**src/rtl/id_ex_stage.sv**
```systemverilog
// ID/EX pipeline register for the 5-stage MIPS core with load-use hazard
// detection, bubble insertion and saturating stall/flush event counters.
module id_ex_stage #(
  parameter int DATA_W = 32,
  parameter int ADDR_W = 5,
  parameter int CNT_W  = 16
) (
  input  logic              clk,
  input  logic              rst,
  input  logic              id_valid,
  input  logic [DATA_W-1:0] id_pc,
  input  logic [ADDR_W-1:0] id_rs,
  input  logic [ADDR_W-1:0] id_rt,
  input  logic [ADDR_W-1:0] id_rd,
  input  logic              id_uses_rt,
  input  logic [DATA_W-1:0] id_data1,
  input  logic [DATA_W-1:0] id_data2,
  input  logic [DATA_W-1:0] id_imm,
  input  logic              id_RegWrite,
  input  logic              id_MemRead,
  input  logic              id_MemWrite,
  input  logic              id_MemToReg,
  input  logic              id_RegDst,
  input  logic              id_ALUSrc,
  input  logic [2:0]        id_ALUOp,
  input  logic              flush,
  output logic              ex_valid,
  output logic [DATA_W-1:0] ex_pc,
  output logic [DATA_W-1:0] ex_data1,
  output logic [DATA_W-1:0] ex_data2,
  output logic [DATA_W-1:0] ex_imm,
  output logic [ADDR_W-1:0] ex_rs,
  output logic [ADDR_W-1:0] ex_rt,
  output logic [ADDR_W-1:0] ex_rd,
  output logic              ex_RegWrite,
  output logic              ex_MemRead,
  output logic              ex_MemWrite,
  output logic              ex_MemToReg,
  output logic              ex_RegDst,
  output logic              ex_ALUSrc,
  output logic [2:0]        ex_ALUOp,
  output logic              pc_write,
  output logic              ifid_write,
  output logic              stall,
  output logic [CNT_W-1:0]  stall_count,
  output logic [CNT_W-1:0]  flush_count
);

  logic              valid_q, valid_d;
  logic [DATA_W-1:0] pc_q, pc_d, data1_q, data1_d, data2_q, data2_d, imm_q, imm_d;
  logic [ADDR_W-1:0] rs_q, rs_d, rt_q, rt_d, rd_q, rd_d;
  // {RegWrite, MemRead, MemWrite, MemToReg, RegDst, ALUSrc}
  logic [5:0]        ctl_q, ctl_d;
  logic [2:0]        op_q, op_d;
  logic [CNT_W-1:0]  stall_cnt_q, stall_cnt_d, flush_cnt_q, flush_cnt_d;
  logic              hz;

  always_comb begin
    hz = valid_q & ctl_q[4] & (rt_q != '0) & id_valid &
         ((rt_q == id_rs) | (id_uses_rt & (rt_q == id_rt)));
    stall      = hz & ~flush;
    pc_write   = ~stall;
    ifid_write = ~stall;
  end

  always_comb begin
    valid_d = id_valid;
    pc_d    = id_pc;
    data1_d = id_data1;
    data2_d = id_data2;
    imm_d   = id_imm;
    rs_d    = id_rs;
    rt_d    = id_rt;
    rd_d    = id_rd;
    ctl_d   = id_valid ? {id_RegWrite, id_MemRead, id_MemWrite,
                          id_MemToReg, id_RegDst, id_ALUSrc} : 6'b0;
    op_d    = id_valid ? id_ALUOp : 3'b0;
    if (flush || stall) begin
      // Zeroed addresses keep the bubble invisible to the forwarding compare
      valid_d = 1'b0;
      pc_d    = '0;
      data1_d = '0;
      data2_d = '0;
      imm_d   = '0;
      rs_d    = '0;
      rt_d    = '0;
      rd_d    = '0;
      ctl_d   = 6'b0;
      op_d    = 3'b0;
    end
    stall_cnt_d = stall_cnt_q;
    flush_cnt_d = flush_cnt_q;
    if (stall && !(&stall_cnt_q)) stall_cnt_d = stall_cnt_q + CNT_W'(1);
    if (flush && !(&flush_cnt_q)) flush_cnt_d = flush_cnt_q + CNT_W'(1);
  end

  always_ff @(posedge clk or posedge rst) begin
    if (rst) begin
      valid_q     <= 1'b0;
      pc_q        <= '0;
      data1_q     <= '0;
      data2_q     <= '0;
      imm_q       <= '0;
      rs_q        <= '0;
      rt_q        <= '0;
      rd_q        <= '0;
      ctl_q       <= 6'b0;
      op_q        <= 3'b0;
      stall_cnt_q <= '0;
      flush_cnt_q <= '0;
    end else begin
      valid_q     <= valid_d;
      pc_q        <= pc_d;
      data1_q     <= data1_d;
      data2_q     <= data2_d;
      imm_q       <= imm_d;
      rs_q        <= rs_d;
      rt_q        <= rt_d;
      rd_q        <= rd_d;
      ctl_q       <= ctl_d;
      op_q        <= op_d;
      stall_cnt_q <= stall_cnt_d;
      flush_cnt_q <= flush_cnt_d;
    end
  end

  assign ex_valid    = valid_q;
  assign ex_pc       = pc_q;
  assign ex_data1    = data1_q;
  assign ex_data2    = data2_q;
  assign ex_imm      = imm_q;
  assign ex_rs       = rs_q;
  assign ex_rt       = rt_q;
  assign ex_rd       = rd_q;
  assign ex_RegWrite = ctl_q[5];
  assign ex_MemRead  = ctl_q[4];
  assign ex_MemWrite = ctl_q[3];
  assign ex_MemToReg = ctl_q[2];
  assign ex_RegDst   = ctl_q[1];
  assign ex_ALUSrc   = ctl_q[0];
  assign ex_ALUOp    = op_q;
  assign stall_count = stall_cnt_q;
  assign flush_count = flush_cnt_q;

endmodule

```
**config.mk**
```make
export PLATFORM = ihp-sg13g2
export DESIGN_NAME = id_ex_stage
export DESIGN_NICKNAME = d
export VERILOG_FILES = /design/src/rtl/id_ex_stage.sv
export SDC_FILE = /design/constraint.sdc
export NUM_CORES = 1
export LEC_CHECK = 0
export BUFFER_PORTS_ARGS = -buffer_cell sg13g2_buf_4
export CAP_MARGIN = 15
export CORE_UTILIZATION = 30
export CTS_CLUSTER_SIZE = 8
export DETAILED_ROUTE_END_ITERATION = 8
export MAX_ROUTING_LAYER = Metal4
export PLACE_DENSITY = 0.63
export SYNTH_ARGS = -nofsm -noshare
export SYNTH_HDL_FRONTEND = slang
export SYNTH_SLANG_ARGS = --single-unit
```
**constraint.sdc**
```tcl
create_clock -name clk -period 4.76 [get_ports clk]
set_input_delay 0.476 -clock clk [delete_from_list [all_inputs] [get_ports clk]]
set_output_delay 0.476 -clock clk [all_outputs]
set_load 0.01 [all_outputs]
```
==> metrics <==
Die Footprint 58500 um2; Area Growth Syn to Fin 51.0%; VDD IR max 0.00480 V; Required @ worst endpoint 5010 ps; Slowest-stage cell, CP o21ai_1; total track usage 0.0999; Fmax 438 MHz; Syn Area/Cell 19.7 um2; Multi-input gate area 2500 um2; slowest stage delay, CP 440 ps; Worst Tran Pin Value 436 ps; total negative setup slack 0 ps; initial antenna violation count 0; FILL cells 2412; Worst Path Arrival 2530 ps; top-area cell type share of the netlist area 0.705; Final Hold Fails 0; WS Path Type reg2reg; pre-CTS setup slack 2080 ps; row count 54; Die Y-Extent 242 um; max-fanout violation count 1; H-tree depth 5; io pins 345; Routed wire per std cell 29.6 um; Well-Tap Cells 0; Syn Std Cell Area 12800 um2; # DRC 0; clock latency on the worst-skew pair 370 ps; Slew Limit Fails 0; Final Skew 4.32 ps; drt pass-1 iters 4; Die X-Extent 242 um; I/O Buffers 344; final worst path period need 2280 ps; routed via count 5235; CTS resizes 0; number of hold buffers added after cts 0; Post-Synthesis Cells 651; failing checks max-fanout violations; cell with the most instances after synthesis dfrbpq_1; number of synthesis warnings 1; Routed Metal4 length 626 um; Rel. slew slack 0.826; final WL 32.0 mm; Hold Path Class in2reg; leading area contributor after synthesis dfrbpq_1; ys flop type dfrbpq_1; CTS root buffer buf_8; Clock transition at path regs 30 ps; Core Footprint 42100 um2; post-DR vias/cell 4.85; Syn Nets 808; outcome finished, violations left; Congestion Overflow GR 0; Antenna diodes 0; final period utilization 0.480; placed wire-length estimate 26.8 mm; Max Cap Viol 0; critical path startpoint category flop; ratio of cells with drive above 1 in the final layout 0.367; Final setup viols 0; Num CTS Buffers 49; most frequent cells after synthesis 185 x dfrbpq_1, 164 x inv_1, 158 x nor2_1; Initial Util 0.305; post-synthesis register bit count 185; Synth cell types 30; sequential-to-total area share from yosys stat 0.705; NumNets Final 1232; crit-path most repeated cell buf_1; vias in the first global route 5783; CP cell instances xor2_1 > nor4_1 > a22oi_1 > o21ai_1 > buf_1 > buf_1 > buf_1 > buf_1 > nor2_1; largest net degree at the start of global routing 17; Placer Congestion 0.734; WL Metal3 13.4 mm; Synth area leaders dfrbpq_1 71%, nor2_1 8.9%, inv_1 6.9%, xor2_1 3.1%, buf_8 1.7%; postcts setup bufs 0; DRT Metal2 WL 18.0 mm; DR iter-0 viols 221; CP Max Fanout 8; P_leak 1.60 uW; first-pass GRT wire length 46.2 mm; Routed Antenna Nets 0; CTS tree built; clk sink count 185; RSZ-0062 raised after global routing false; final worst slack 2480 ps; Setup crit end kind flop; PwrDens 210 nW/um2; Longest Clk Path Bufs 3; Storage cell area 9060 um2
[worst paths after layout]
check	slack (ps)	to	start	cells past startpoint
min in group asynchronous	470	ex_pc[17]	rst	2
max in group asynchronous	3280	ex_imm[8]	rst	6
min	250	ex_data1[23]	id_data1[23]	3
max reg2reg	2480	ex_pc[25]	ex_rt[4]	9
min reg2reg	290	stall_count[3]	stall_count[3]	1
max	2480	ex_pc[25]	ex_rt[4]	9
[power breakdown]
group | internal [uW] | switching [uW]
registers | 2210 | 40.8
clock network | 1000 | 487
logic | 190 | 139
[worst max-delay path, delay by kind of cell, from the launching register on]
kind,cells,cell delay (ps)
buf+inv,4,790
compound gates,2,730
simple gates,2,290
flops,1,230
xor+xnor,1,130
[through the flow]
stage | hold slack, ps | instance area, um2 | total power [uW] | utilization | instances
5_1_grt | 207 | 19400 | 4200 | 0.460 | 1080
2_1_floorplan | 290 | 12800 | 2390 | - | 651
6_report | 250 | 19400 | 4070 | 0.460 | 1080
3_5_place_dp | 283 | 17900 | 2600 | 0.424 | 1024
4_1_cts | 224 | 19400 | 4100 | 0.460 | 1080
3_3_place_gp | 283 | 17900 | 2600 | 0.424 | 1024
[layout by cell type, fill, tap and decap left out, types with 10 or more instances in the layout]
| cell type | n |
|---|---|
| nand3_1 | 10 |
| buf_4 | 344 |
| nor3_1 | 11 |
| nor2_1 | 158 |
| nor4_1 | 13 |
| nand2_1 | 12 |
| inv_1 | 171 |
| buf_1 | 55 |
| buf_16 | 16 |
| dfrbpq_1 | 185 |
| buf_8 | 33 |
| xor2_1 | 27 |
[cells by family (layout without fill, tap and decap cells)]
logic type | after synthesis | count (layout) | share of synthesized area
simple gates | 225 | 225 | 0.141
flops | 185 | 185 | 0.705
mux | 4 | 4 | 0.00565
buf+inv | 191 | 620 | 0.100
xor+xnor | 34 | 34 | 0.0384
compound gates | 12 | 12 | 0.00946
[flip-flops by register name, indices dropped and copies added, names as in the netlist]
| register | count |
|---|---|
| ex_data1 | 32 |
| ex_data2 | 32 |
| ex_imm | 32 |
| ex_pc | 32 |
| flush_count | 16 |
| stall_count | 16 |
| ctl_q | 6 |
| ex_rd | 5 |
| ex_rs | 5 |
| ex_rt | 5 |
| ex_ALUOp | 3 |
| ex_valid | 1 |
[layout make-up]
| type | count | share of cell area |
|---|---|---|
| clock inverters | 7 | 0.00196 |
| clock buffers | 49 | 0.0775 |
| repair buffers | 400 | 0.278 |
| inverters | 164 | 0.0460 |
| flip-flops and latches | 185 | 0.467 |
| multi-input cells | 275 | 0.129 |
[metal layers]
layer   GRT usage  part of all wire  vias to the layer above
Metal3      0.111              0.42                       42
Metal1          -                 -                     2905
Metal2      0.184              0.56                     2288
Metal4    0.00120             0.020                        0
Metal5          -                 0                        -
No activity file was read; power rests on OpenSTA's default activity.
